Note: the PDK is modified. The flow below ran on ASAP7 with modified .lib files, in which the cells' delays, pin capacitances and power were randomly rescaled. The results are therefore not those of the original ASAP7. The other PDK files (.lef, .gds, wire RC) are unchanged.

### config.mk
export PLATFORM = asap7
export DESIGN_NAME = pps_pulse_meas_flat
export DESIGN_NICKNAME = d
export VERILOG_FILES = /design/src/rtl/pps_pulse_meas_if.sv /design/src/rtl/pps_pulse_meas.sv /design/src/flat_wrapper.sv
export SDC_FILE = /design/constraint.sdc
export NUM_CORES = 1
export LEC_CHECK = 0
export BC_NLDM_LIB_FILES = /design/modified/asap7sc7p5t_AO_RVT_FF_nldm_211120.lib /design/modified/asap7sc7p5t_INVBUF_RVT_FF_nldm_220122.lib /design/modified/asap7sc7p5t_OA_RVT_FF_nldm_211120.lib /design/modified/asap7sc7p5t_SIMPLE_RVT_FF_nldm_211120.lib /design/modified/asap7sc7p5t_SEQ_RVT_FF_nldm_220123.lib
export BUFFER_PORTS_ARGS = -buffer_cell BUFx2_ASAP7_75t_R
export CAP_MARGIN = 20
export CORE_MARGIN = 1
export CORE_UTILIZATION = 60
export CORNER = BC
export CTS_CLUSTER_DIAMETER = 15
export DETAILED_ROUTE_END_ITERATION = 8
export HOLD_SLACK_MARGIN = 6.0
export PLACE_DENSITY_LB_ADDON = 0.25
export SYNTH_ARGS = -nofsm -noshare
export SYNTH_HDL_FRONTEND = slang
export SYNTH_SLANG_ARGS = --single-unit
### constraint.sdc
# times in ps, capacitances in fF
create_clock -name clk_125m -period 1070 [get_ports clk_125m]
set_input_delay 321 -clock clk_125m [delete_from_list [all_inputs] [get_ports clk_125m]]
set_output_delay 321 -clock clk_125m [all_outputs]
set_load 3 [all_outputs]
### src/rtl/pps_pulse_meas_if.sv
// PPS measurement bus: pulse input, expected period and measurement results.
interface pps_pulse_meas_if;
    logic        pps_in;
    logic [31:0] exp_period;
    logic [31:0] period_out;
    logic        period_vld;
    logic [31:0] width_out;
    logic        width_vld;
    logic        pps_lock;
    logic        pps_lost;
    logic [15:0] edge_cnt;

    modport master (
        output pps_in, exp_period,
        input  period_out, period_vld, width_out, width_vld,
        input  pps_lock, pps_lost, edge_cnt
    );

    modport slave (
        input  pps_in, exp_period,
        output period_out, period_vld, width_out, width_vld,
        output pps_lock, pps_lost, edge_cnt
    );
endinterface

### src/rtl/pps_pulse_meas.sv
// PPS receiver: measures rise-to-rise period and high width, tracks lock/loss.
// Define PPS_MEAS_GLITCH_FILT_EN to accept rises only after MIN_WIDTH high cycles.
module pps_pulse_meas #(
    parameter int SYNC_STAGES  = 2,
    parameter int TIMEOUT_CLKS = 250000000,
    parameter int TOL_CLKS     = 125,
    parameter int LOCK_COUNT   = 3,
    parameter int MIN_WIDTH    = 4
) (
    input  logic             clk_125m,
    input  logic             user_reset,
    pps_pulse_meas_if.slave  bus
);

    typedef enum logic [1:0] {
        S_IDLE,
        S_ARMED,
        S_LOCKED,
        S_LOST
    } state_t;

    state_t state_q, state_d;

    logic [SYNC_STAGES-1:0] sync_q, sync_d;
    logic [SYNC_STAGES-1:0] fill_q, fill_d;
    logic        pps_s;
    logic        pps_d_q, pps_d_d;
    logic        seen_low_q, seen_low_d;
    logic        arm_q, arm_d;
    logic [31:0] per_cnt_q, per_cnt_d;
    logic [31:0] wid_cnt_q, wid_cnt_d;
    logic [31:0] period_q, period_d;
    logic [31:0] width_q, width_d;
    logic        per_evt_q, per_evt_d;
    logic        wid_evt_q, wid_evt_d;
    logic        period_vld_q, period_vld_d;
    logic        width_vld_q, width_vld_d;
    logic        lock_q, lock_d;
    logic        lost_q, lost_d;
    logic [15:0] edge_q, edge_d;
    logic [3:0]  good_q, good_d;
    logic [3:0]  good_inc;

    logic        raw_rise;
    logic        fall;
    logic        acc_rise;
    logic        timeout;
    logic        good;
    logic [32:0] per_ext;
    logic [32:0] exp_ext;
    logic [32:0] diff;

    assign pps_s    = sync_q[SYNC_STAGES-1];
    // A rise only counts once a genuine low has been seen after reset,
    // so a pulse already high at reset release is not taken as an edge.
    assign raw_rise = pps_s & ~pps_d_q & seen_low_q;
    assign fall     = ~pps_s & pps_d_q;

`ifdef PPS_MEAS_GLITCH_FILT_EN
    localparam int HW = $clog2(MIN_WIDTH + 1);

    logic [HW-1:0] hi_q, hi_d;

    always_comb begin
        hi_d = '0;
        if (pps_s && seen_low_q)
            hi_d = (hi_q == HW'(MIN_WIDTH)) ? hi_q : hi_q + 1'b1;
    end

    assign acc_rise = pps_s & seen_low_q & (hi_q == HW'(MIN_WIDTH - 1));

    always_ff @(posedge clk_125m or posedge user_reset) begin
        if (user_reset) hi_q <= '0;
        else            hi_q <= hi_d;
    end
`else
    localparam int unused_min_width = MIN_WIDTH;

    assign acc_rise = raw_rise;
`endif

    assign per_ext  = {1'b0, per_cnt_q};
    assign exp_ext  = {1'b0, bus.exp_period};
    assign diff     = (per_ext >= exp_ext) ? per_ext - exp_ext
                                           : exp_ext - per_ext;
    assign good     = diff <= 33'(TOL_CLKS);
    assign timeout  = per_cnt_q == 32'(TIMEOUT_CLKS);
    assign good_inc = (good_q >= 4'(LOCK_COUNT)) ? good_q : good_q + 4'd1;

    always_comb begin
        sync_d     = {sync_q[SYNC_STAGES-2:0], bus.pps_in};
        fill_d     = {fill_q[SYNC_STAGES-2:0], 1'b1};
        pps_d_d    = pps_s;
        seen_low_d = seen_low_q | (fill_q[SYNC_STAGES-1] & ~pps_s);

        state_d   = state_q;
        good_d    = good_q;
        lost_d    = lost_q;
        period_d  = period_q;
        per_evt_d = 1'b0;
        edge_d    = acc_rise ? edge_q + 16'd1 : edge_q;

        if (acc_rise)
            per_cnt_d = 32'd1;
        else
            per_cnt_d = (&per_cnt_q) ? per_cnt_q : per_cnt_q + 32'd1;

        // Width restarts on the raw edge so filtering never shortens it.
        if (raw_rise)
            wid_cnt_d = 32'd1;
        else if (pps_s && !(&wid_cnt_q))
            wid_cnt_d = wid_cnt_q + 32'd1;
        else
            wid_cnt_d = wid_cnt_q;

        unique case (state_q)
            S_IDLE, S_LOST: begin
                if (acc_rise) begin
                    state_d = S_ARMED;
                    lost_d  = 1'b0;
                    good_d  = 4'd0;
                end
            end
            default: begin
                if (acc_rise) begin
                    period_d  = per_cnt_q;
                    per_evt_d = 1'b1;
                    if (good) begin
                        good_d = good_inc;
                        if (good_inc == 4'(LOCK_COUNT))
                            state_d = S_LOCKED;
                    end else begin
                        good_d  = 4'd0;
                        state_d = S_ARMED;
                    end
                end else if (timeout) begin
                    state_d = S_LOST;
                    lost_d  = 1'b1;
                    good_d  = 4'd0;
                end
            end
        endcase

        if (acc_rise)
            arm_d = 1'b1;
        else if (raw_rise || state_d == S_LOST)
            arm_d = 1'b0;
        else
            arm_d = arm_q;

        wid_evt_d    = fall & arm_q;
        width_d      = wid_evt_d ? wid_cnt_q : width_q;
        period_vld_d = per_evt_q;
        width_vld_d  = wid_evt_q;
        lock_d       = state_d == S_LOCKED;
    end

    always_ff @(posedge clk_125m or posedge user_reset) begin
        if (user_reset) begin
            state_q      <= S_IDLE;
            sync_q       <= '0;
            fill_q       <= '0;
            pps_d_q      <= 1'b0;
            seen_low_q   <= 1'b0;
            arm_q        <= 1'b0;
            per_cnt_q    <= '0;
            wid_cnt_q    <= '0;
            period_q     <= '0;
            width_q      <= '0;
            per_evt_q    <= 1'b0;
            wid_evt_q    <= 1'b0;
            period_vld_q <= 1'b0;
            width_vld_q  <= 1'b0;
            lock_q       <= 1'b0;
            lost_q       <= 1'b0;
            edge_q       <= '0;
            good_q       <= '0;
        end else begin
            state_q      <= state_d;
            sync_q       <= sync_d;
            fill_q       <= fill_d;
            pps_d_q      <= pps_d_d;
            seen_low_q   <= seen_low_d;
            arm_q        <= arm_d;
            per_cnt_q    <= per_cnt_d;
            wid_cnt_q    <= wid_cnt_d;
            period_q     <= period_d;
            width_q      <= width_d;
            per_evt_q    <= per_evt_d;
            wid_evt_q    <= wid_evt_d;
            period_vld_q <= period_vld_d;
            width_vld_q  <= width_vld_d;
            lock_q       <= lock_d;
            lost_q       <= lost_d;
            edge_q       <= edge_d;
            good_q       <= good_d;
        end
    end

    assign bus.period_out = period_q;
    assign bus.period_vld = period_vld_q;
    assign bus.width_out  = width_q;
    assign bus.width_vld  = width_vld_q;
    assign bus.pps_lock   = lock_q;
    assign bus.pps_lost   = lost_q;
    assign bus.edge_cnt   = edge_q;

endmodule
### src/flat_wrapper.sv
// flat-port wrapper written by rule: the top's interface ports become plain ports
module pps_pulse_meas_flat 
#(
    parameter int SYNC_STAGES  = 2,
    parameter int TIMEOUT_CLKS = 250000000,
    parameter int TOL_CLKS     = 125,
    parameter int LOCK_COUNT   = 3,
    parameter int MIN_WIDTH    = 4
)
  (clk_125m, user_reset, bus_pps_in, bus_exp_period, bus_period_out, bus_period_vld, bus_width_out, bus_width_vld, bus_pps_lock, bus_pps_lost, bus_edge_cnt);
  pps_pulse_meas_if bus_i ();
  input  logic clk_125m;
  input  logic user_reset;
  input wire logic [$bits(bus_i.pps_in)-1:0] bus_pps_in;
  input wire logic [$bits(bus_i.exp_period)-1:0] bus_exp_period;
  output wire logic [$bits(bus_i.period_out)-1:0] bus_period_out;
  output wire logic [$bits(bus_i.period_vld)-1:0] bus_period_vld;
  output wire logic [$bits(bus_i.width_out)-1:0] bus_width_out;
  output wire logic [$bits(bus_i.width_vld)-1:0] bus_width_vld;
  output wire logic [$bits(bus_i.pps_lock)-1:0] bus_pps_lock;
  output wire logic [$bits(bus_i.pps_lost)-1:0] bus_pps_lost;
  output wire logic [$bits(bus_i.edge_cnt)-1:0] bus_edge_cnt;
  assign bus_i.pps_in = bus_pps_in;
  assign bus_i.exp_period = bus_exp_period;
  assign bus_period_out = bus_i.period_out;
  assign bus_period_vld = bus_i.period_vld;
  assign bus_width_out = bus_i.width_out;
  assign bus_width_vld = bus_i.width_vld;
  assign bus_pps_lock = bus_i.pps_lock;
  assign bus_pps_lost = bus_i.pps_lost;
  assign bus_edge_cnt = bus_i.edge_cnt;
  pps_pulse_meas #(.SYNC_STAGES(SYNC_STAGES), .TIMEOUT_CLKS(TIMEOUT_CLKS), .TOL_CLKS(TOL_CLKS), .LOCK_COUNT(LOCK_COUNT), .MIN_WIDTH(MIN_WIDTH)) u_core (.clk_125m(clk_125m), .user_reset(user_reset), .bus(bus_i));
endmodule
### asap7_excerpts/config.mk
# From asap7/config.mk (excerpt)
# A value set with ?= is a default, which the design's own settings replace.
export DONT_USE_CELLS          = *x1p*_ASAP7* *xp*_ASAP7*
export DONT_USE_CELLS          += SDF* ICG*
export IO_PLACER_H             ?= M4
export IO_PLACER_V             ?= M5
export PLACE_DENSITY ?= 0.60
export MIN_ROUTING_LAYER       ?= M2
export MIN_CLK_ROUTING_LAYER   ?= M4
export MAX_ROUTING_LAYER       ?= M7
### asap7_excerpts/tech.lef
# From asap7/lef/asap7_tech_1x_201209.lef (excerpt)
LAYER M2
  TYPE ROUTING ;
  DIRECTION HORIZONTAL ;
  WIDTH 0.018 ;
  PITCH 0.045 0.036 ;
END M2
LAYER M3
  TYPE ROUTING ;
  DIRECTION VERTICAL ;
  PITCH 0.036 ;
  WIDTH 0.018 ;
END M3
LAYER M4
  TYPE ROUTING ;
  DIRECTION HORIZONTAL ;
  PITCH 0.048 ;
  WIDTH 0.024 ;
END M4
LAYER M5
  TYPE ROUTING ;
  DIRECTION VERTICAL ;
  PITCH 0.048 ;
  WIDTH 0.024 ;
END M5
LAYER M6
  TYPE ROUTING ;
  DIRECTION HORIZONTAL ;
  PITCH 0.064 ;
  WIDTH 0.032 ;
END M6
LAYER M7
  TYPE ROUTING ;
  DIRECTION VERTICAL ;
  PITCH 0.064 ;
  WIDTH 0.032 ;
  TYPE ROUTING ;
  DIRECTION VERTICAL ;
END M7
# From asap7/lef/asap7sc7p5t_28_R_1x_220121a.lef (excerpt)
SITE asap7sc7p5t
  CLASS CORE ;
  SIZE 0.054 BY 0.270 ;
END asap7sc7p5t
### asap7_excerpts/setRC.tcl
# From asap7/setRC.tcl (excerpt)
# kohm/um and fF/um, for estimates until the routed wires are extracted.
set_layer_rc -layer M2 -resistance 4.62311E-02 -capacitance 1.84542E-01
set_layer_rc -layer M3 -resistance 3.63251E-02 -capacitance 1.53955E-01
set_layer_rc -layer M4 -resistance 2.03083E-02 -capacitance 1.89434E-01
set_layer_rc -layer M5 -resistance 1.93005E-02 -capacitance 1.71593E-01
set_layer_rc -layer M6 -resistance 1.18619E-02 -capacitance 1.76146E-01
set_layer_rc -layer M7 -resistance 1.25311E-02 -capacitance 1.47030E-01
set_wire_rc -signal -resistance 3.23151E-02 -capacitance 1.73323E-01
set_wire_rc -clock -resistance 5.13971E-02 -capacitance 1.44549E-01
### asap7_excerpts/modified/cells.lib
/* Modified .lib (not the original ASAP7 values) */
/* An excerpt, not the whole library; the values are the modified ones that the flow read. Cells:
   for some kinds of gate, the type with the most total area after synthesis of the first run. Some
   cells of the worst setup path after layout of the first run are included. Delay tables are given
   for some arcs of that path, cut to the rows and columns near its slews and loads. Where several
   tables fit an arc's edges, the slowest sets its delay; tables that set no delay on this path are
   left out. Further tables are examples, with their first few index points only. Units and nominal
   conditions, the same in each file, are given once. Everything else is left out. */
/* /design/modified/asap7sc7p5t_AO_RVT_FF_nldm_211120.lib (modified) */
library (asap7sc7p5t_AO_RVT_FF_nldm_211120) {
  delay_model : table_lookup;
  capacitive_load_unit (1,ff);
  leakage_power_unit : "1pW";
  time_unit : "1ps";
  voltage_unit : "1V";
  input_threshold_pct_fall : 50;
  input_threshold_pct_rise : 50;
  nom_voltage : 0.77;
  output_threshold_pct_fall : 50;
  output_threshold_pct_rise : 50;
  slew_lower_threshold_pct_fall : 10;
  slew_lower_threshold_pct_rise : 10;
  slew_upper_threshold_pct_fall : 90;
  slew_upper_threshold_pct_rise : 90;
  lu_table_template (delay_template_7x7_x1) {
    variable_1 : input_net_transition;
    variable_2 : total_output_net_capacitance;
  }
  cell (AO21x1_ASAP7_75t_R) {
    area : 0.08748;
    leakage_power () {
      value : 82.0151;
    }
    pin (Y) {
      direction : output;
      function : "(A1 * A2) + (B)";
      timing () {
        related_pin : "B";
        timing_sense : positive_unate;
        timing_type : combinational;
        when : "(!A1 * A2)";
        cell_fall (delay_template_7x7_x1) {
          index_1 ("10, 20");
          index_2 ("0.72, 1.44");
          values ( \
            "15.4567, 17.554", \
            "17.4617, 19.5799" \
          );
        }
      }
    }
    pin (A1) {
      direction : input;
      capacitance : 0.471206;
    }
    pin (A2) {
      direction : input;
      capacitance : 0.481971;
    }
    pin (B) {
      direction : input;
      capacitance : 0.482192;
    }
  }
  cell (AOI211x1_ASAP7_75t_R) {
    area : 0.17496;
    pin (Y) {
      direction : output;
      function : "(!A1 * !B * !C) + (!A2 * !B * !C)";
      timing () {
        related_pin : "B";
        timing_sense : negative_unate;
        timing_type : combinational;
        when : "(!A1 * A2 * !C)";
        cell_rise (delay_template_7x7_x1) {
          index_1 ("40, 80");
          index_2 ("0.72, 1.44, 2.88");
          values ( \
            "14.4334, 18.0372, 24.3665", \
            "17.9788, 22.5048, 30.0755" \
          );
        }
      }
    }
    pin (A1) {
      direction : input;
      capacitance : 0.695985;
    }
    pin (A2) {
      direction : input;
      capacitance : 0.75772;
    }
    pin (B) {
      direction : input;
      capacitance : 0.741055;
    }
    pin (C) {
      direction : input;
      capacitance : 0.805357;
    }
  }
}
/* /design/modified/asap7sc7p5t_INVBUF_RVT_FF_nldm_220122.lib (modified) */
library (asap7sc7p5t_INVBUF_RVT_FF_nldm_211120) {
  lu_table_template (delay_template_7x7_x1) {
    variable_1 : input_net_transition;
    variable_2 : total_output_net_capacitance;
  }
  cell (BUFx2_ASAP7_75t_R) {
    area : 0.0729;
    leakage_power () {
      value : 122.64;
    }
    pin (Y) {
      direction : output;
      function : "A";
      timing () {
        related_pin : "A";
        timing_sense : positive_unate;
        timing_type : combinational;
        cell_rise (delay_template_7x7_x1) {
          index_1 ("5, 10");
          index_2 ("2.88, 5.76");
          values ( \
            "9.69331, 12.318", \
            "10.6764, 13.3027" \
          );
        }
      }
    }
    pin (A) {
      direction : input;
      capacitance : 0.427011;
    }
  }
  cell (INVx1_ASAP7_75t_R) {
    area : 0.04374;
    leakage_power () {
      value : 39.4656;
    }
    pin (Y) {
      direction : output;
      function : "!A";
      timing () {
        related_pin : "A";
        timing_sense : negative_unate;
        timing_type : combinational;
        cell_rise (delay_template_7x7_x1) {
          index_1 ("5, 10, 20");
          index_2 ("0.72, 1.44, 2.88");
          values ( \
            "5.14806, 7.10554, 10.9386", \
            "6.61307, 8.77241, 12.5882", \
            "8.68634, 11.5546, 16.0743" \
          );
        }
      }
    }
    pin (A) {
      direction : input;
      capacitance : 0.670042;
    }
  }
}
/* /design/modified/asap7sc7p5t_OA_RVT_FF_nldm_211120.lib (modified) */
library (asap7sc7p5t_OA_RVT_FF_nldm_211120) {
  lu_table_template (delay_template_7x7_x1) {
    variable_1 : input_net_transition;
    variable_2 : total_output_net_capacitance;
  }
  power_lut_template (power_template_7x7_x1) {
    variable_1 : input_transition_time;
    variable_2 : total_output_net_capacitance;
  }
  cell (OA21x2_ASAP7_75t_R) {
    area : 0.10206;
    leakage_power () {
      value : 170.486;
    }
    pin (Y) {
      direction : output;
      function : "(A1 * B) + (A2 * B)";
      timing () {
        related_pin : "A1";
        timing_sense : positive_unate;
        timing_type : combinational;
        cell_rise (delay_template_7x7_x1) {
          index_1 ("5, 10, 20");
          index_2 ("1.44, 2.88, 5.76");
          values ( \
            "9.62586, 11.1833, 13.8511", \
            "10.5253, 12.0831, 14.7488", \
            "12.2498, 13.7916, 16.4518" \
          );
        }
      }
      internal_power () {
        related_pin : "B";
        when : "(!A1 * A2)";
        rise_power (power_template_7x7_x1) {
          index_1 ("5, 10");
          index_2 ("1.44, 2.88, 5.76");
          values ( \
            "0.170247, 0.178126, 0.186905", \
            "0.165621, 0.172977, 0.182223" \
          );
        }
      }
    }
    pin (A1) {
      direction : input;
      capacitance : 0.51942;
    }
    pin (A2) {
      direction : input;
      capacitance : 0.544732;
    }
    pin (B) {
      direction : input;
      capacitance : 0.53451;
    }
  }
}
/* /design/modified/asap7sc7p5t_SIMPLE_RVT_FF_nldm_211120.lib (modified) */
library (asap7sc7p5t_SIMPLE_RVT_FF_nldm_250407) {
  lu_table_template (delay_template_7x7) {
    variable_1 : input_net_transition;
    variable_2 : total_output_net_capacitance;
  }
  power_lut_template (power_template_7x7) {
    variable_1 : input_transition_time;
    variable_2 : total_output_net_capacitance;
  }
  cell (AND2x2_ASAP7_75t_R) {
    area : 0.08748;
    cell_leakage_power : 139.826;
    leakage_power () {
      value : 139.826;
    }
    pin (Y) {
      direction : output;
      function : "(A * B)";
    }
    pin (A) {
      direction : input;
      capacitance : 0.588148;
    }
    pin (B) {
      direction : input;
      capacitance : 0.600091;
    }
  }
  cell (AND5x1_ASAP7_75t_R) {
    area : 0.11664;
    pin (Y) {
      direction : output;
      function : "(A * B * C * D * E)";
      timing () {
        related_pin : "D";
        timing_sense : positive_unate;
        timing_type : combinational;
        cell_rise (delay_template_7x7) {
          index_1 ("5, 10, 20");
          index_2 ("5.76, 11.52");
          values ( \
            "26.1803, 35.89", \
            "26.6464, 36.3656", \
            "27.4541, 37.1609" \
          );
        }
      }
    }
    pin (A) {
      direction : input;
      capacitance : 0.588412;
    }
    pin (B) {
      direction : input;
      capacitance : 0.541881;
    }
    pin (C) {
      direction : input;
      capacitance : 0.540411;
    }
    pin (D) {
      direction : input;
      capacitance : 0.540076;
    }
    pin (E) {
      direction : input;
      capacitance : 0.582821;
    }
  }
  cell (MAJx2_ASAP7_75t_R) {
    area : 0.13122;
    cell_leakage_power : 146.945;
    leakage_power () {
      value : 146.945;
    }
    pin (Y) {
      direction : output;
      function : "(A * B) + (A * C) + (B * C)";
      timing () {
        related_pin : "A";
        timing_sense : positive_unate;
        timing_type : combinational;
        cell_rise (delay_template_7x7) {
          index_1 ("5, 10");
          index_2 ("1.44, 2.88, 5.76");
          values ( \
            "17.4156, 20.1101, 24.7194", \
            "18.9292, 21.6195, 26.2177" \
          );
        }
      }
    }
    pin (A) {
      direction : input;
      capacitance : 0.534672;
    }
    pin (B) {
      direction : input;
      capacitance : 1.01307;
    }
    pin (C) {
      direction : input;
      capacitance : 0.872419;
    }
  }
  cell (NAND2x1_ASAP7_75t_R) {
    area : 0.08748;
    cell_leakage_power : 76.6739;
    leakage_power () {
      value : 76.6739;
    }
    pin (Y) {
      direction : output;
      function : "(!A) + (!B)";
      timing () {
        related_pin : "A";
        timing_sense : negative_unate;
        timing_type : combinational;
        cell_rise (delay_template_7x7) {
          index_1 ("20, 40");
          index_2 ("5.76, 11.52, 23.04");
          values ( \
            "24.0712, 37.9449, 65.5599", \
            "30.4759, 44.3498, 71.97" \
          );
        }
      }
      internal_power () {
        related_pin : "B";
        rise_power (power_template_7x7) {
          index_1 ("5, 10");
          index_2 ("0.72, 1.44");
          values ( \
            "0.225323, 0.246351", \
            "0.205508, 0.223752" \
          );
        }
      }
    }
    pin (A) {
      direction : input;
      capacitance : 1.14372;
    }
    pin (B) {
      direction : input;
      capacitance : 1.14538;
    }
  }
  cell (NOR2x1_ASAP7_75t_R) {
    area : 0.08748;
    cell_leakage_power : 43.5793;
    leakage_power () {
      value : 43.5793;
    }
    pin (Y) {
      direction : output;
      function : "(!A * !B)";
      timing () {
        related_pin : "A";
        timing_sense : negative_unate;
        timing_type : combinational;
        cell_rise (delay_template_7x7) {
          index_1 ("5, 10, 20");
          index_2 ("0.72, 1.44");
          values ( \
            "5.49154, 7.02048", \
            "6.47794, 8.05568", \
            "7.74874, 9.62984" \
          );
        }
      }
    }
    pin (A) {
      direction : input;
      capacitance : 1.23107;
    }
    pin (B) {
      direction : input;
      capacitance : 1.24773;
    }
  }
  cell (OR3x1_ASAP7_75t_R) {
    area : 0.08748;
    cell_leakage_power : 145.613;
    leakage_power () {
      value : 145.613;
    }
    pin (Y) {
      direction : output;
      function : "(A) + (B) + (C)";
    }
    pin (A) {
      direction : input;
      capacitance : 0.588326;
    }
    pin (B) {
      direction : input;
      capacitance : 0.551868;
    }
    pin (C) {
      direction : input;
      capacitance : 0.581641;
    }
  }
  cell (OR4x1_ASAP7_75t_R) {
    area : 0.10206;
    pin (Y) {
      direction : output;
      function : "(A) + (B) + (C) + (D)";
      timing () {
        related_pin : "A";
        timing_sense : positive_unate;
        timing_type : combinational;
        cell_fall (delay_template_7x7) {
          index_1 ("20, 40");
          index_2 ("0.72, 1.44, 2.88");
          values ( \
            "23.163, 25.7699, 30.0414", \
            "27.6014, 30.3003, 34.6485" \
          );
        }
      }
    }
    pin (A) {
      direction : input;
      capacitance : 0.591237;
    }
    pin (B) {
      direction : input;
      capacitance : 0.552281;
    }
    pin (C) {
      direction : input;
      capacitance : 0.551101;
    }
    pin (D) {
      direction : input;
      capacitance : 0.567399;
    }
  }
  cell (TIEHIx1_ASAP7_75t_R) {
    area : 0.04374;
    cell_leakage_power : 1.16754;
    leakage_power () {
      value : 1.16754;
    }
    pin (H) {
      direction : output;
      function : "1";
    }
  }
  cell (XNOR2x2_ASAP7_75t_R) {
    area : 0.16038;
    cell_leakage_power : 177.52;
    leakage_power () {
      value : 177.52;
    }
    pin (Y) {
      direction : output;
      function : "(A * B) + (!A * !B)";
      timing () {
        related_pin : "B";
        timing_sense : negative_unate;
        timing_type : combinational;
        when : "!A";
        cell_fall (delay_template_7x7) {
          index_1 ("10, 20");
          index_2 ("1.44, 2.88");
          values ( \
            "16.4865, 18.1438", \
            "17.7091, 19.3672" \
          );
        }
      }
    }
    pin (A) {
      direction : input;
      capacitance : 0.941549;
    }
    pin (B) {
      direction : input;
      capacitance : 0.882476;
    }
  }
}
/* /design/modified/asap7sc7p5t_SEQ_RVT_FF_nldm_220123.lib (modified) */
library (asap7sc7p5t_SEQ_RVT_FF_nldm_220123) {
  lu_table_template (delay_template_7x7) {
    variable_1 : input_net_transition;
    variable_2 : total_output_net_capacitance;
  }
  power_lut_template (passive_power_template_7x1) {
    variable_1 : input_transition_time;
  }
  cell (DFFASRHQNx1_ASAP7_75t_R) {
    area : 0.37908;
    leakage_power () {
      value : 234.525;
    }
    pin (QN) {
      direction : output;
      function : "IQN";
      timing () {
        related_pin : "CLK";
        timing_sense : non_unate;
        timing_type : rising_edge;
        cell_rise (delay_template_7x7) {
          index_1 ("5, 10");
          index_2 ("0.72, 1.44, 2.88");
          values ( \
            "33.2495, 36.4282, 41.6749", \
            "34.6131, 37.8009, 43.0501" \
          );
        }
      }
    }
    pin (CLK) {
      direction : input;
      capacitance : 0.457868;
      internal_power () {
        when : "(!D * !RESETN * !SETN * !QN)";
        rise_power (passive_power_template_7x1) {
          index_1 ("5, 10, 20");
          values ( \
            "0.22746, 0.224169, 0.220981" \
          );
        }
      }
    }
    pin (D) {
      direction : input;
      capacitance : 0.56732;
    }
    pin (RESETN) {
      direction : input;
      capacitance : 0.730647;
    }
    pin (SETN) {
      direction : input;
      capacitance : 1.05966;
    }
    ff (IQN,IQNN) {
      clear : "!SETN";
      clocked_on : "CLK";
      next_state : "!D";
      preset : "!RESETN";
    }
  }
}
(results with the modified .lib)
Word-level counts from Yosys, hierarchy flattened
Index checks and enable logic that the tools add are counted.
{"block": "op_classes", "n_addsub": 6, "mul": 0, "div": 0, "order_cmp": 3, "eq_ne": 8, "n_shift": 0, "n_mux": 25, "bitwise": 9, "reduce_logical": 14}
{"op": "two-way mux 32 bit", "count": 4}
{"op": "subtractor 32 x 32 -> 33 bit", "count": 2}
{"op": "adder 32 x 1 -> 32 bit, second input constant", "count": 2}
{"op": "AND reduction 32 bit", "count": 2}
{"op": "less-or-equal comparator 33 x 7 -> 1 bit, second input constant", "count": 1}
{"op": "two-way mux 33 bit", "count": 1}
{"op": "equality test 32 x 28 -> 1 bit, second input constant", "count": 1}
{"op": "greater-or-equal comparator 32 bit", "count": 1}
{"op": "two-way mux 4 bit", "count": 6}
{"op": "adder 16 x 1 -> 16 bit, second input constant", "count": 1}
{"op": "two-way mux 2 bit", "count": 6}
{"op": "two-way mux 1 bit", "count": 8}
{"op": "nonzero test 2 bit", "count": 4}
{"op": "equality test 2 bit, second input constant", "count": 3}
{"op": "AND 1 bit", "count": 5}
{"op": "adder 4 x 1 -> 4 bit, second input constant", "count": 1}
{"op": "equality test 4 x 2 -> 1 bit, second input constant", "count": 1}
{"op": "greater-or-equal comparator 4 x 2 -> 1 bit, second input constant", "count": 1}
{"op": "inequality test 2 x 1 -> 1 bit, second input constant", "count": 2}
{"op": "AND reduction 2 bit", "count": 2}
{"op": "NOT 1 bit", "count": 3}
{"op": "AND reduction 3 bit", "count": 1}
{"op": "zero test 2 bit", "count": 1}
{"op": "inequality test 2 bit, second input constant", "count": 1}
{"op": "other kinds (5)", "count": 5}
{"block": "totals", "register_bits": 163, "latch_bits": 0, "ramBits": 0, "mem_bits_ro": 0, "in_bits": 35, "output_inout_bits": 84, "word_cells": 83, "memories": 0}

Longest topological paths before layout
Gate-level depths: netlist of the first run.
{"block": "logic_depth", "depth_word": 11, "depth_mapped": 16, "mapped_depth_nobuf": 14}

Least setup slack after synthesis of the first run
Ideal clock, no wire load.
{"block": "synth_path", "path_type": "input to register", "start": "input port bus_exp_period[9]", "end": "register u_core.state_q[1]", "setup_time_ps": 12.9, "t_arrival_ps": 568.5, "required_ps": 1057.1, "path_slack_ps": 488.5, "stages": 15, "path_buffers": 3, "path_cell_list": "BUFx2 XNOR2x2 OR4x1 OR4x1 AO21x1 AO31x2 BUFx2 AO21x1 NAND3x1 AND5x1 AND5x1 AND4x1 AO21x1 AO32x1 BUFx2"}
{"block": "synth_between", "elab_chain_cells": 6, "word_cells_on_any_way": 8, "classes_between": "add/sub: 2; order compare: 2; mux: 4"}
{"item": "from (decl)", "line_no": "flat_wrapper.sv:15", "rtl": "input wire logic [$bits(bus_i.exp_period)-1:0] bus_exp_period;"}
{"item": "subtractor 32 x 32 -> 33 bit (tied with other cells)", "line_no": "pps_pulse_meas.sv:85", "rtl": ": exp_ext - per_ext;"}
{"item": "two-way mux 33 bit *", "line_no": "pps_pulse_meas.sv:84", "rtl": "assign diff = (per_ext >= exp_ext) ? per_ext - exp_ext"}
{"item": "less-or-equal comparator 33 x 7 -> 1 bit *", "line_no": "pps_pulse_meas.sv:86", "rtl": "assign good = diff <= 33'(TOL_CLKS);"}
{"item": "two-way mux 2 bit *", "line_no": "pps_pulse_meas.sv:128", "rtl": "if (good) begin"}
{"item": "two-way mux 2 bit *", "line_no": "pps_pulse_meas.sv:125", "rtl": "if (acc_rise) begin"}
{"item": "two-way mux 2 bit *", "line_no": "pps_pulse_meas.sv:116", "rtl": "unique case (state_q)"}
{"item": "named net u_core.state_d[1]", "line_no": "pps_pulse_meas.sv:22", "rtl": "state_t state_q, state_d;"}
{"item": "to (signal assigned)", "line_no": "pps_pulse_meas.sv:179", "rtl": "state_q <= state_d;"}
{"item": "to (decl)", "line_no": "pps_pulse_meas.sv:22"}
Mark *: on every way through the listed nets, which the timed path passes. The rest lies on a longest branch.
A chain may end at the register's enable or synchronous reset.

Worst setup path after layout of the first run
{"block": "layout_path", "start": "input port bus_exp_period[18]", "end": "register u_core.good_q[0]"}
{"block": "layout_between", "elab_chain_cells": 6, "word_cells_on_any_way": 8, "classes_between": "add/sub: 2; order compare: 2; mux: 4"}
{"item": "subtractor 32 x 32 -> 33 bit (tied with other cells)", "line_no": "pps_pulse_meas.sv:85"}
{"item": "two-way mux 33 bit *", "line_no": "pps_pulse_meas.sv:84"}
{"item": "less-or-equal comparator 33 x 7 -> 1 bit *", "line_no": "pps_pulse_meas.sv:86"}
{"item": "two-way mux 4 bit *", "line_no": "pps_pulse_meas.sv:128"}
{"item": "two-way mux 4 bit *", "line_no": "pps_pulse_meas.sv:125"}
{"item": "two-way mux 4 bit *", "line_no": "pps_pulse_meas.sv:116"}
{"item": "to (signal assigned)", "line_no": "pps_pulse_meas.sv:196", "rtl": "good_q <= good_d;"}
{"item": "to (decl)", "line_no": "pps_pulse_meas.sv:41", "rtl": "logic [3:0] good_q, good_d;"}
Mark *: on every way between the ends. The rest lies on a longest branch, timed or not.

The excerpt's cells in the synthesized netlist of the first run
{"cell_type": "DFFASRHQNx1", "count": 163, "area_um2": 61.790}
{"cell_type": "OA21x2", "count": 116, "area_um2": 11.839}
{"cell_type": "NAND2x1", "count": 133, "area_um2": 11.635}
{"cell_type": "XNOR2x2", "count": 55, "area_um2": 8.821}
{"cell_type": "BUFx2", "count": 92, "area_um2": 6.707}
{"cell_type": "AND2x2", "count": 75, "area_um2": 6.561}
{"cell_type": "AO21x1", "count": 69, "area_um2": 6.036}
{"cell_type": "OR3x1", "count": 65, "area_um2": 5.686}
{"cell_type": "INVx1", "count": 122, "area_um2": 5.336}
{"cell_type": "MAJx2", "count": 21, "area_um2": 2.756}
{"cell_type": "OR4x1", "count": 25, "area_um2": 2.552}
{"cell_type": "NOR2x1", "count": 16, "area_um2": 1.400}
{"cell_type": "AND5x1", "count": 8, "area_um2": 0.933}
{"cell_type": "AOI211x1", "count": 4, "area_um2": 0.700}
{"cell_type": "TIEHIx1", "count": 1, "area_um2": 0.044}
{"cell_type": "types not in the excerpt (27)", "count": 395, "area_um2": 47.793}
{"cell_type": "total", "count": 1360, "area_um2": 180.588}

Cell delays on the worst setup path of the routed design of the first run
With extracted wires. A load is pins plus wire; the timer also models wire resistance, so a delay can differ from the table's value at that load.
{"block": "layout_launch", "path_type": "input to register", "input_arrival_ps": 321.0}
{"cell_type": "BUFx2", "pins": "A to Y", "edges": "rise to rise", "wire_delay_in_ps": 0.1, "input_transition_ps": 0.4, "output_load_fF": 4.35, "cell_delay_ps": 9.8, "t_out_ps": 331.0}
{"cell_type": "XNOR2x2", "pins": "B to Y", "edges": "rise to fall", "wire_delay_in_ps": 0.7, "input_transition_ps": 11.0, "output_load_fF": 2.85, "cell_delay_ps": 18.1, "t_out_ps": 349.8}
{"cell_type": "OR4x1", "pins": "C to Y", "edges": "fall to fall", "wire_delay_in_ps": 0.1, "input_transition_ps": 8.4, "output_load_fF": 4.79, "cell_delay_ps": 34.4, "t_out_ps": 384.3}
{"cell_type": "OR4x1", "pins": "A to Y", "edges": "fall to fall", "wire_delay_in_ps": 1.1, "input_transition_ps": 29.4, "output_load_fF": 1.67, "cell_delay_ps": 28.5, "t_out_ps": 413.9}
{"cell_type": "AO21x1", "pins": "B to Y", "edges": "fall to fall", "wire_delay_in_ps": 0.1, "input_transition_ps": 13.9, "output_load_fF": 1.04, "cell_delay_ps": 17.2, "t_out_ps": 431.1}
{"cell_type": "AO31x2", "pins": "A1 to Y", "edges": "fall to fall", "wire_delay_in_ps": 0.1, "input_transition_ps": 8.8, "output_load_fF": 11.26, "cell_delay_ps": 23.7, "t_out_ps": 455.0}
{"cell_type": "NAND2x1", "pins": "A to Y", "edges": "fall to rise", "wire_delay_in_ps": 2.8, "input_transition_ps": 33.3, "output_load_fF": 8.65, "cell_delay_ps": 34.8, "t_out_ps": 492.6}
{"cell_type": "AO221x1", "pins": "A2 to Y", "edges": "rise to rise", "wire_delay_in_ps": 1.1, "input_transition_ps": 55.3, "output_load_fF": 0.68, "cell_delay_ps": 26.6, "t_out_ps": 520.2}
{"cell_type": "AND5x1", "pins": "D to Y", "edges": "rise to rise", "wire_delay_in_ps": 0.1, "input_transition_ps": 9.5, "output_load_fF": 1.02, "cell_delay_ps": 18.6, "t_out_ps": 538.9}
{"cell_type": "AND5x1", "pins": "A to Y", "edges": "rise to rise", "wire_delay_in_ps": 0.1, "input_transition_ps": 8.4, "output_load_fF": 1.48, "cell_delay_ps": 16.8, "t_out_ps": 555.8}
{"cell_type": "AND4x1", "pins": "A to Y", "edges": "rise to rise", "wire_delay_in_ps": 0.1, "input_transition_ps": 10.0, "output_load_fF": 3.61, "cell_delay_ps": 17.8, "t_out_ps": 573.7}
{"cell_type": "AOI21x1", "pins": "A2 to Y", "edges": "rise to fall", "wire_delay_in_ps": 1.3, "input_transition_ps": 18.0, "output_load_fF": 4.88, "cell_delay_ps": 16.2, "t_out_ps": 591.2}
{"cell_type": "AOI211x1", "pins": "B to Y", "edges": "fall to rise", "wire_delay_in_ps": 0.2, "input_transition_ps": 41.2, "output_load_fF": 0.74, "cell_delay_ps": 14.6, "t_out_ps": 606.0}
{"block": "layout_capture", "t_arrival_ps": 606.1, "required_ps": 1089.2, "path_slack_ps": 483.1}

(results with the modified .lib)
==> metrics.md, run 1 <==
| Metric | Value |
|---|---|
| Final Cell Area | `199 sq um` |
| Yosys reg bits | `~160` |
| R2R Setup Slk | `690 ps` |
| Crit end category | `flop` |
| DR vias | `13436` |
| DR vias/cell | `7.87` |
| Slew headroom | `47.0%` |
| Post-CTS Setup Bufs | `0` |
| Worst-Margin Slew | `170 ps` |
| Nets | `1606` |
| Clk buf depth | `2` |
| GP Congestion | `0.635` |
| Cell area after synthesis | `181 sq um` |
| Die W | `19.3 um` |
| CTS tree | `done` |
| Worst path max stage delay | `approximately 35 ps` |
| Nature of the critical path startpoint | `input port` |
| Post-synth top area cell | `DFFASRHQNx1` |
| Core Util, Final | `67.6%` |
| Hold Path Depth | `1` |
| RSZ-0062 raised after global routing | `false` |
| Ratio of cells with drive above 1 in the final layout | `37.0%` |
| Port Buffers | `118` |
| Skew final | `4.42 ps` |
| Htree depth | `4` |
| Hold buffer count at cts | `0` |
| Vias in the first global route | `11867` |
| Reg2Reg Depth | `12` |
| Maxcap violations | `0` |
| Critical-path cell list | `BUFx2, XNOR2x2, OR4x1, OR4x1, AO21x1, AO31x2, NAND2x1, AO221x1, AND5x1, AND5x1, AND4x1, AOI21x1, AOI211x1` |
| Initial Utilization | `around 61%` |
| All-Layer GR Usage | `12.6%` |
| Area of the multi-input gates | `106 sq um` |
| Final ANT Viol Nets | `0` |
| Root Driver | `BUFx4` |
| Largest net degree at the start of global routing | `75` |
| Drt total wl | `just under 4000 um` |
| Final Hold Vio Count | `0` |
| R2r startpoint | `u_core.per_cnt_q[2]$_DFFE_PP0P_` |
| Tmin final | `587 ps` |
| Worst Hold Launch | `u_core.sync_q[0]$_DFF_PP0_` |
| Fmax | `1.70 GHz` |
| Syn Inst Count | `1360` |
| Synth top area share | `34.2%` |
| CTS clk-pin slew, worst paths | `between 7 and 8 ps` |
| R2r endpoint | `u_core.per_cnt_q[17]$_DFFE_PP0P_` |
| Num rows | `63` |
| Critical Path AT | `between 600 and 700 ps` |
| Num CTS Buffers | `17` |
| ANT cells | `0` |
| Pins Over Slew Limit | `0` |
| First-pass GRT wire length | `6070 um` |
| Critical Path Fanout Max | `14` |
| DRC viols | `0` |
| Cell Pwr Density | `2950 nW/um^2` |
| Sequential fraction of the synthesis area | `34.2%` |
| Sequential Area | `61.8 sq um` |
| Die area | `374 sq um` |
| Area Overhead vs Synth | `10.0%` |
| Distinct cells, synth | `42` |
| First-pass DRT Iterations | `4` |
| Result of the run | `completed` |
| Setup TNS | `0 ps` |
| Core Region | `294 sq um` |
| Layout fillers | `1545` |
| Worst min path class | `reg2reg` |
| Synth top area cells | `DFFASRHQNx1 (34%), OA21x2 (6.6%), NAND2x1 (6.4%), XNOR2x2 (4.9%), XOR2x2 (3.7%)` |
| Syn_area_per_cell | `0.133 sq um` |
| Initial DRC count | `446` |
| Die Span Y | `19.3 um` |
| Finish-stage setup viols | `0` |
| Clock Sinks | `roughly 160` |
| Peak supply drop | `roughly 1700 uV` |
| DP HPWL | `between 3000 and 4000 um` |
| Crit path max-delay cell type | `NAND2x1` |
| Worst Hold End | `u_core.sync_q[1]$_DFF_PP0_` |
| Fin crit share | `54.9%` |
| WS Path Type | `in2reg` |
| Critical Path RT | `1089 ps` |
| YS warnings | `1` |
| DR WL/cell | `between 2 and 2.5 um` |
| PostCTS Resize Cnt | `0` |
| IO Count | `approximately 120` |
| Clk Latency, worst-skew pair | `37 ps` |
| Post-DP Area | `around 190 sq um` |
| Grt total ovfl | `0` |
| Leak | `152 nW` |
==> cell type report <==
class,count,area share (%)
Multi-Input combinational cell,978,53.5
Sequential cell,163,31.1
Timing Repair Buffer,123,4.67
Tie cell,164,3.61
Inverter,122,2.70
Clock buffer,20,1.92
Tap cell,126,1.85
Clock inverter,12,0.646
==> how the worst max path moves through the flow <==
stage	from	endpoint	slack [ps]	depth (start not counted)
2_1_floorplan	user_reset	u_core.arm_q$_DFFE_PP0P_	468	1
4_1_cts	bus_exp_period[18]	u_core.good_q[0]$_DFFE_PP0P_	492	13
5_1_grt	bus_exp_period[18]	u_core.good_q[0]$_DFFE_PP0P_	482	13
3_5_place_dp	bus_exp_period[18]	u_core.good_q[0]$_DFFE_PP0P_	458	13
6_report	bus_exp_period[18]	u_core.good_q[0]$_DFFE_PP0P_	483	13
3_3_place_gp	bus_exp_period[9]	u_core.good_q[0]$_DFFE_PP0P_	463	13
==> critical path, delay by kind of cell <==
family	cells	cell delay [ps]
xor gates and xnor gates	1	18
AOI/OAI and AO/OA	5	98
and+or+nand+nor	6	151
buffers and inverters	1	10
==> logic make-up after synthesis <==
| logic type | after synthesis | share of synthesized area (%) |
|---|---|---|
| AND/OR/NAND/NOR | 506 | 25.7 |
| XOR/XNOR | 97 | 8.61 |
| adder cells (fa/ha/maj) | 23 | 1.75 |
| buffers and inverters | 218 | 6.89 |
| AO/OA/AOI/OAI | 352 | 22.8 |
| other | 1 | 0.0242 |
| flip-flops | 163 | 34.2 |
==> metrics by stage <==
step	hold slack, ps	power, mW	instances	setup WS, ps
floorplan	27.9	0.373	1523	468
global placement	28.0	0.417	1675	463
detailed placement	28.3	0.420	1676	458
CTS	27.2	0.586	1708	492
global route	28.3	0.606	1708	482
finish	27.0	0.585	1708	483
==> metal layers <==
metal | global-route usage, % | vias up | routed length, um
M3 | 24.6 | 999 | 1860
M4 | 4.31 | 71 | 560
M6 | 0 | 0 | 0
M7 | 0 | - | 0
M1 | - | 4966 | -
M2 | 31.8 | 7400 | 1420
M5 | 1.21 | 0 | 53
==> power by group <==
part	total, mW	internal (mW)	switching (mW)
registers	0.179	0.153	0.0259
clock network	0.166	0.0789	0.0873
logic	0.240	0.110	0.130
total	0.585	0.342	0.243
==> registers in the layout, summed over array words and instances, names as in the netlist, 2 cells and up <==
signal and flops:
u_core.bus.period_out 32, u_core.bus.width_out 32, u_core.per_cnt_q 32, u_core.wid_cnt_q 32
u_core.bus.edge_cnt 16, u_core.good_q 4, u_core.fill_q 2, u_core.state_q 2
u_core.sync_q 2
==> synthesized netlist by cell type <==
master / count
OA222x2: 1
BUFx2: 92
OR3x1: 65
AO22x1: 11
AOI21x1: 21
AO211x2: 10
OA221x2: 4
OR2x2: 62
OR5x1: 14
NAND2x1: 133
OR4x1: 25
AND2x2: 75
AOI221x1: 2
AND4x1: 42
OA31x2: 1
XNOR2x2: 55
OAI22x1: 3
AOI211x1: 4
AOI22x1: 4
INVx1: 122
AO21x1: 69
AND3x1: 56
XOR2x2: 42
NOR3x1: 5
OA211x2: 30
AO222x2: 2
BUFx6f: 1
OR3x2: 2
NOR2x1: 16
OA21x2: 116
AO31x2: 4
OAI21x1: 42
AND5x1: 8
NAND3x1: 3
OA22x2: 4
DFFASRHQNx1: 163
MAJx2: 21
FAx1: 2
AO32x1: 8
BUFx3: 3
TIEHIx1: 1
AO221x1: 16
==> cell usage in the layout (no fill, tap or decap), drive strengths merged, types with 42 or more instances in the layout <==
cell type,instances
OA21,116
NAND2,133
AO21,69
DFFASRHQN,163
TIEHI,164
AND4,42
AND2,75
OAI21,42
XOR2,42
XNOR2,55
OR2,62
AND3,56
OR3,67
BUF,143
INV,133
Note: power is estimated with default switching activity, not from simulation.
==> run 2, diff against run 1 <==
ABC_AREA = 1   (was default)
clock period = 550 ps   (was 1070 ps; I/O delays follow)
(results with the modified .lib)
==> metrics.md, run 2 <==
| Metric | Value |
|---|---|
| Clock Sinks | `163` |
| Area Overhead vs Synth | `9.76%` |
| Clk Latency, worst-skew pair | `35 ps` |
| Die W | `19.6 um` |
| Most frequent cells in the layout | `INVx1 (267), OAI21x1 (194), TIEHIx1 (164)` |
| Maxcap violations | `0` |
| Setup TNS | `0 ps` |
| Post-DP Area | `198 sq um` |
| Commonest non-fill, non-tap cell in the layout | `INVx1` |
| Skew final | `roughly 2.8 ps` |
| Vias in the first global route | `12358` |
| Die Span Y | `19.6 um` |
| Yosys reg bits | `163` |
| Critical Path RT | `571 ps` |
| DR vias/cell | `7.03` |
| M4 WL post-DR | `between 300 and 400 um` |
| Fmax | `2.60 GHz` |
| M2 wire length | `1270 um` |
| DP HPWL | `3100 um` |
| DR WL/cell | `2.01 um` |
| Critical-path cell list | `BUFx2, XOR2x2, AND2x2, AND2x2, AND2x4, AND2x4, INVx2, OAI21x1, NOR2x1, OAI21x1, AND2x2, AND2x2, AND3x1, AND2x2, AND3x1, AO21x2, NAND2x1, INVx2` |
| Initial DRC count | `261` |
| Drt total wl | `3780 um` |
| Sequential Area | `61.8 sq um` |
| Switching Power | `0.444 mW` |
| Num CTS Buffers | `17` |
| CTS tree | `done` |
| WL M3 | `2020 um` |
| Peak supply drop | `2080 uV` |
| CTS clk-pin slew, worst paths | `8 ps` |
| DRC viols | `0` |
| Root Driver | `BUFx4` |
| Setup slack at placement | `136 ps` |
| ANT cells | `0` |
| Crit end category | `flop` |
| Post-synth top area cell | `DFFASRHQNx1` |
| Initial Utilization | `61.1%` |
| Htree depth | `4` |
| Worst path max stage delay | `47 ps` |
| Largest net degree at the start of global routing | `between 80 and 90` |
| Final Hold Vio Count | `0` |
| Slew headroom | `49.4%` |
| YS warnings | `1` |
| Crit path max-delay cell type | `OAI21x1` |
| Result of the run | `completed` |
| Tmin final | `slightly below 400 ps` |
| Sequential fraction of the synthesis area | `33.3%` |
| Nets | `approximately 1800` |
| Area of the multi-input gates | `104 sq um` |
| Clk buf depth | `2` |
| Synth top area cells | `DFFASRHQNx1 (33%), OAI21x1 (12%), AND2x2 (7.6%), AO21x1 (6.5%), INVx1 (6.3%)` |
| Cell area after synthesis | `185 sq um` |
| Worst-Margin Slew | `162 ps` |
| Layout fillers | `1674` |
| CP dominant cell by count | `AND2x2` |
| Core Region | `303 sq um` |
| DR vias | `roughly 13000` |
| RSZ-0062 raised after global routing | `false` |
| Cell Pwr Density | `4770 nW/um^2` |
| Ratio of cells with drive above 1 in the final layout | `27.7%` |
| First-pass GRT wire length | `6060 um` |
| First-pass DRT Iterations | `4` |
| Internal | `approximately 0.53 mW` |
| CP bufs+invs | `3` |
| WS Path Type | `in2reg` |
| GP Congestion | `slightly below 0.6` |
| Most frequent cells after synthesis | `INVx1 (268), OAI21x1 (194), DFFASRHQNx1 (163)` |
| Hold buffer count at cts | `0` |
| Clock power frac | `32.0%` |
| Worst min path class | `reg2reg` |
| Share of synthesized flip-flops with an asynchronous set or reset | `100%` |
| Distinct cells, synth | `37` |
| IO Count | `119` |
| Finish-stage setup viols | `0` |
| Die area | `383 sq um` |
| Nature of the critical path startpoint | `input port` |
| Prevailing post-synth register cell | `DFFASRHQNx1` |
| Syn Inst Count | `1513` |
| Final Cell Area | `203 sq um` |
| Critical Path AT | `406 ps` |
| Crit path max-delay family | `simple AND/OR/NAND/NOR gates` |
| Sw frac | `45.7%` |
| Synth top area share | `between 30% and 40%` |
| Seq pwr share | `26.1%` |
| Pins Over Slew Limit | `0` |
| Num rows | `64` |
| All-Layer GR Usage | `12.1%` |
| Syn_area_per_cell | `0.123 sq um` |
| Fin crit share | `70.0%` |
| Critical Path Fanout Max | `24` |
| Grt total ovfl | `0` |
| Most common cell in the synthesized netlist | `INVx1` |
| Port Buffers | `118` |
| Final ANT Viol Nets | `0` |
| Leak | `155 nW` |
| PostCTS Resize Cnt | `0` |
| Setup ws final | `165 ps` |
| Post-CTS Setup Bufs | `0` |
| Gate power share | `41.9%` |
## run 2: logic make-up (layout without fill, tap and decap cells)
| logic type | after synthesis | count (layout) | share of synthesized area, % |
|---|---|---|---|
| xor gates and xnor gates | 87 | 87 | 7.56 |
| other | 1 | 164 | 0.0236 |
| DFF | 163 | 163 | 33.3 |
| adders and majority gates | 2 | 2 | 0.220 |
| buffers and inverters | 351 | 434 | 10.4 |
| AOI/OAI and AO/OA | 448 | 448 | 25.8 |
| and+or+nand+nor | 461 | 461 | 22.7 |
## run 2: final cells by class
| type | instances | share of cell area, % |
|---|---|---|
| Multi-Input combinational cell | 998 | 51.3 |
| Clock buffer | 18 | 1.71 |
| Clock inverter | 14 | 0.595 |
| Sequential cell | 163 | 30.4 |
| Timing Repair Buffer | 123 | 4.59 |
| Tie cell | 164 | 3.53 |
| Tap cell | 128 | 1.83 |
| Inverter | 279 | 6.12 |
## run 2: metrics by stage
| stage | hold slack (ps) | util (%) | instances | total power, mW |
|---|---|---|---|---|
| 2_1_floorplan | 27.7 | - | 1676 | 0.606 |
| 3_3_place_gp | 27.8 | 65.4 | 1854 | 0.657 |
| 3_5_place_dp | 28.1 | 65.4 | 1854 | 0.662 |
| 4_1_cts | 27.2 | 67.0 | 1886 | 0.975 |
| 5_1_grt | 27.1 | 67.1 | 1887 | 1.01 |
| 6_report | 26.8 | 67.1 | 1887 | 0.971 |
## run 2: path summary, 6_finish.rpt
kind	startpoint	endpoint	slack, ps	depth (start not counted)
setup / recovery	bus_exp_period[12]	u_core.good_q[2]$_DFFE_PP0P_	165	18
hold / removal	u_core.fill_q[0]$_DFF_PP0_	u_core.fill_q[1]$_DFF_PP0_	27	1
setup reg to reg	u_core.per_cnt_q[29]$_DFFE_PP0P_	u_core.good_q[2]$_DFFE_PP0P_	248	16
hold reg to reg	u_core.fill_q[0]$_DFF_PP0_	u_core.fill_q[1]$_DFF_PP0_	27	1
max in group asynchronous	user_reset	u_core.wid_cnt_q[5]$_DFFE_PP0P_	359	3
min in group asynchronous	user_reset	u_core.bus.period_out[7]$_DFFE_PP0P_	136	2
## run 2: layer usage
metal,vias to the layer above,share of wire [%],track usage [%]
M6,0,0,0
M3,724,53,26.7
M7,-,0,0
M4,123,8.8,2.33
M1,5115,-,-
M2,7306,33,26.0
M5,2,4.4,3.76
## run 2: power groups by stage
stage | combinational (mW) | sequential (mW) | clock, mW
6_report | 0.407 | 0.254 | 0.311
5_1_grt | 0.426 | 0.256 | 0.327
4_1_cts | 0.406 | 0.254 | 0.315
3_5_place_dp | 0.405 | 0.257 | 0
3_3_place_gp | 0.401 | 0.256 | 0
2_1_floorplan | 0.359 | 0.247 | 0
==> run 3, diff against run 2 <==
clock period = 380 ps   (was 550 ps; I/O delays follow)
(results with the modified .lib)
==> metrics.md, run 3 (synthesis results as in run 2) <==
| Metric | Value |
|---|---|
| Result of the run | `completed` |
| Largest net degree at the start of global routing | `77` |
| Htree depth | `4` |
| Die Span Y | `approximately 20 um` |
| DR vias | `about 13000` |
| CTS tree | `done` |
| Hold Path Depth | `1` |
| First-pass GRT wire length | `6050 um` |
| IO Count | `119` |
| ANT cells | `0` |
| Initial Utilization | `61.1%` |
| Commonest non-fill, non-tap cell in the layout | `INVx1` |
| Slew headroom | `55.3%` |
| DRC viols | `0` |
| DR vias/cell | `~7` |
| Ratio of cells with drive above 1 in the final layout | `27.9%` |
| Drt total wl | `3780 um` |
| Leak | `155 nW` |
| Critical Path Fanout Max | `11` |
| Nets | `1787` |
| Worst Hold End | `u_core.seen_low_q$_DFF_PP0_` |
| DR WL/cell | `approximately 2.0 um` |
| Worst min path class | `reg2reg` |
| PostCTS Resize Cnt | `0` |
| Clk buf depth | `2` |
| Setup TNS | `0 ps` |
| Cell Pwr Density | `6880 nW/um^2` |
| DP HPWL | `about 3100 um` |
| Final ANT Viol Nets | `0` |
| CTS clk-pin slew, worst paths | `7 ps` |
| Die area | `383 sq um` |
| Clock Sinks | `163` |
| Post-CTS Setup Bufs | `0` |
| Die W | `19.6 um` |
| Critical Path RT | `between 300 and 400 ps` |
| Maxcap violations | `0` |
| Port Buffers | `118` |
| Root Driver | `BUFx4` |
| WL M3 | `2040 um` |
| R2r endpoint | `u_core.good_q[2]$_DFFE_PP0P_` |
| Vias in the first global route | `~12000` |
| R2R Setup Slk | `89 ps` |
| Num CTS Buffers | `17` |
| Total power | `approximately 1.4 mW` |
| M2 wire length | `1300 um` |
| Skew final | `6.90 ps` |
| M4 WL post-DR | `between 300 and 400 um` |
| Num rows | `64` |
| Peak supply drop | `3210 uV` |
| First-pass DRT Iterations | `4` |
| RSZ-0062 raised after global routing | `false` |
| Fin crit share | `82.0%` |
| Finish-stage setup viols | `0` |
| Worst-Margin Slew | `143 ps` |
| Worst setup startpoint | `bus_exp_period[29]` |
| Core Region | `303 sq um` |
| GP Congestion | `0.612` |
| Pins Over Slew Limit | `0` |
| Tmin final | `311 ps` |
| Core Util, Final | `67.2%` |
| Critical Path AT | `331 ps` |
| Clk Latency, worst-skew pair | `slightly below 40 ps` |
| All-Layer GR Usage | `12.1%` |
| Worst Hold Launch | `u_core.fill_q[1]$_DFF_PP0_` |
| Nature of the critical path startpoint | `input port` |
| Crit end category | `flop` |
| Initial DRC count | `between 200 and 250` |
| Reg2Reg Depth | `17` |
| Hold buffer count at cts | `0` |
| Most frequent cells in the layout | `INVx1 (267), OAI21x1 (194), TIEHIx1 (164)` |
| R2r startpoint | `u_core.per_cnt_q[29]$_DFFE_PP0P_` |
| WS Path Type | `in2reg` |
| Fmax | `roughly 3.2 GHz` |
| Area Overhead vs Synth | `9.86%` |
| Grt total ovfl | `0` |
| Final Hold Vio Count | `0` |
| Hold_ws | `roughly 28 ps` |
[run 3: critical path: stages]
cell,delay [ps]
BUFx2,9
XOR2x2,16
NAND2x2,15
NOR2x2,11
AOI21x1,13
OAI21x1,7
AOI21x1,14
OAI21x1,18
BUFx3,19
OAI21x1,11
AND2x2,10
OAI21x1,5
NOR2x1,8
AND2x4,9
AND3x1,12
AO21x2,20
NAND2x1,8
INVx2,5
[run 3: cell type report]
type,count,area (sq um)
fillers,1729,99.6
tie cells,164,7.17
clock inverters,9,0.671
clock buffers,23,4.02
repair buffers,127,9.51
inverters,279,12.5
flip-flops and latches,163,61.8
multi-input cells,998,104
well taps,128,3.73
[run 3: stage by stage]
step                cells  setup slack [ps]  area, sq um
floorplan            1676              74.2          193
global placement     1859              40.0          199
detailed placement   1859              37.7          199
CTS                  1891              71.8          204
global route         1891              63.4          204
finish               1891              68.6          204
[run 3: per-layer routing]
layer	vias to the layer above	global-route usage, %	part of all wire (%)
M3	740	26.6	54
M5	0	3.61	3.8
M2	7277	26.9	34
M4	124	1.65	8.0
M7	-	0	0
M6	0	0	0
M1	5121	-	-
[run 3: worst max path at each step]
stage | endpoint | slack, ps
detailed placement | u_core.good_q[2]$_DFFE_PP0P_ | 38
floorplan | u_core.good_q[2]$_DFFE_PP0P_ | 74
global route | u_core.good_q[3]$_DFFE_PP0P_ | 63
global placement | u_core.good_q[3]$_DFFE_PP0P_ | 40
CTS | u_core.good_q[2]$_DFFE_PP0P_ | 72
finish | u_core.good_q[2]$_DFFE_PP0P_ | 69
[run 3: where the power goes]
group          internal [mW]  total [mW]  leakage, nW  switching [mW]
combinational          0.224       0.589          129           0.364
sequential             0.330       0.368         20.6          0.0372
clock                  0.223       0.444         5.80           0.221
total                  0.777        1.40          155           0.623
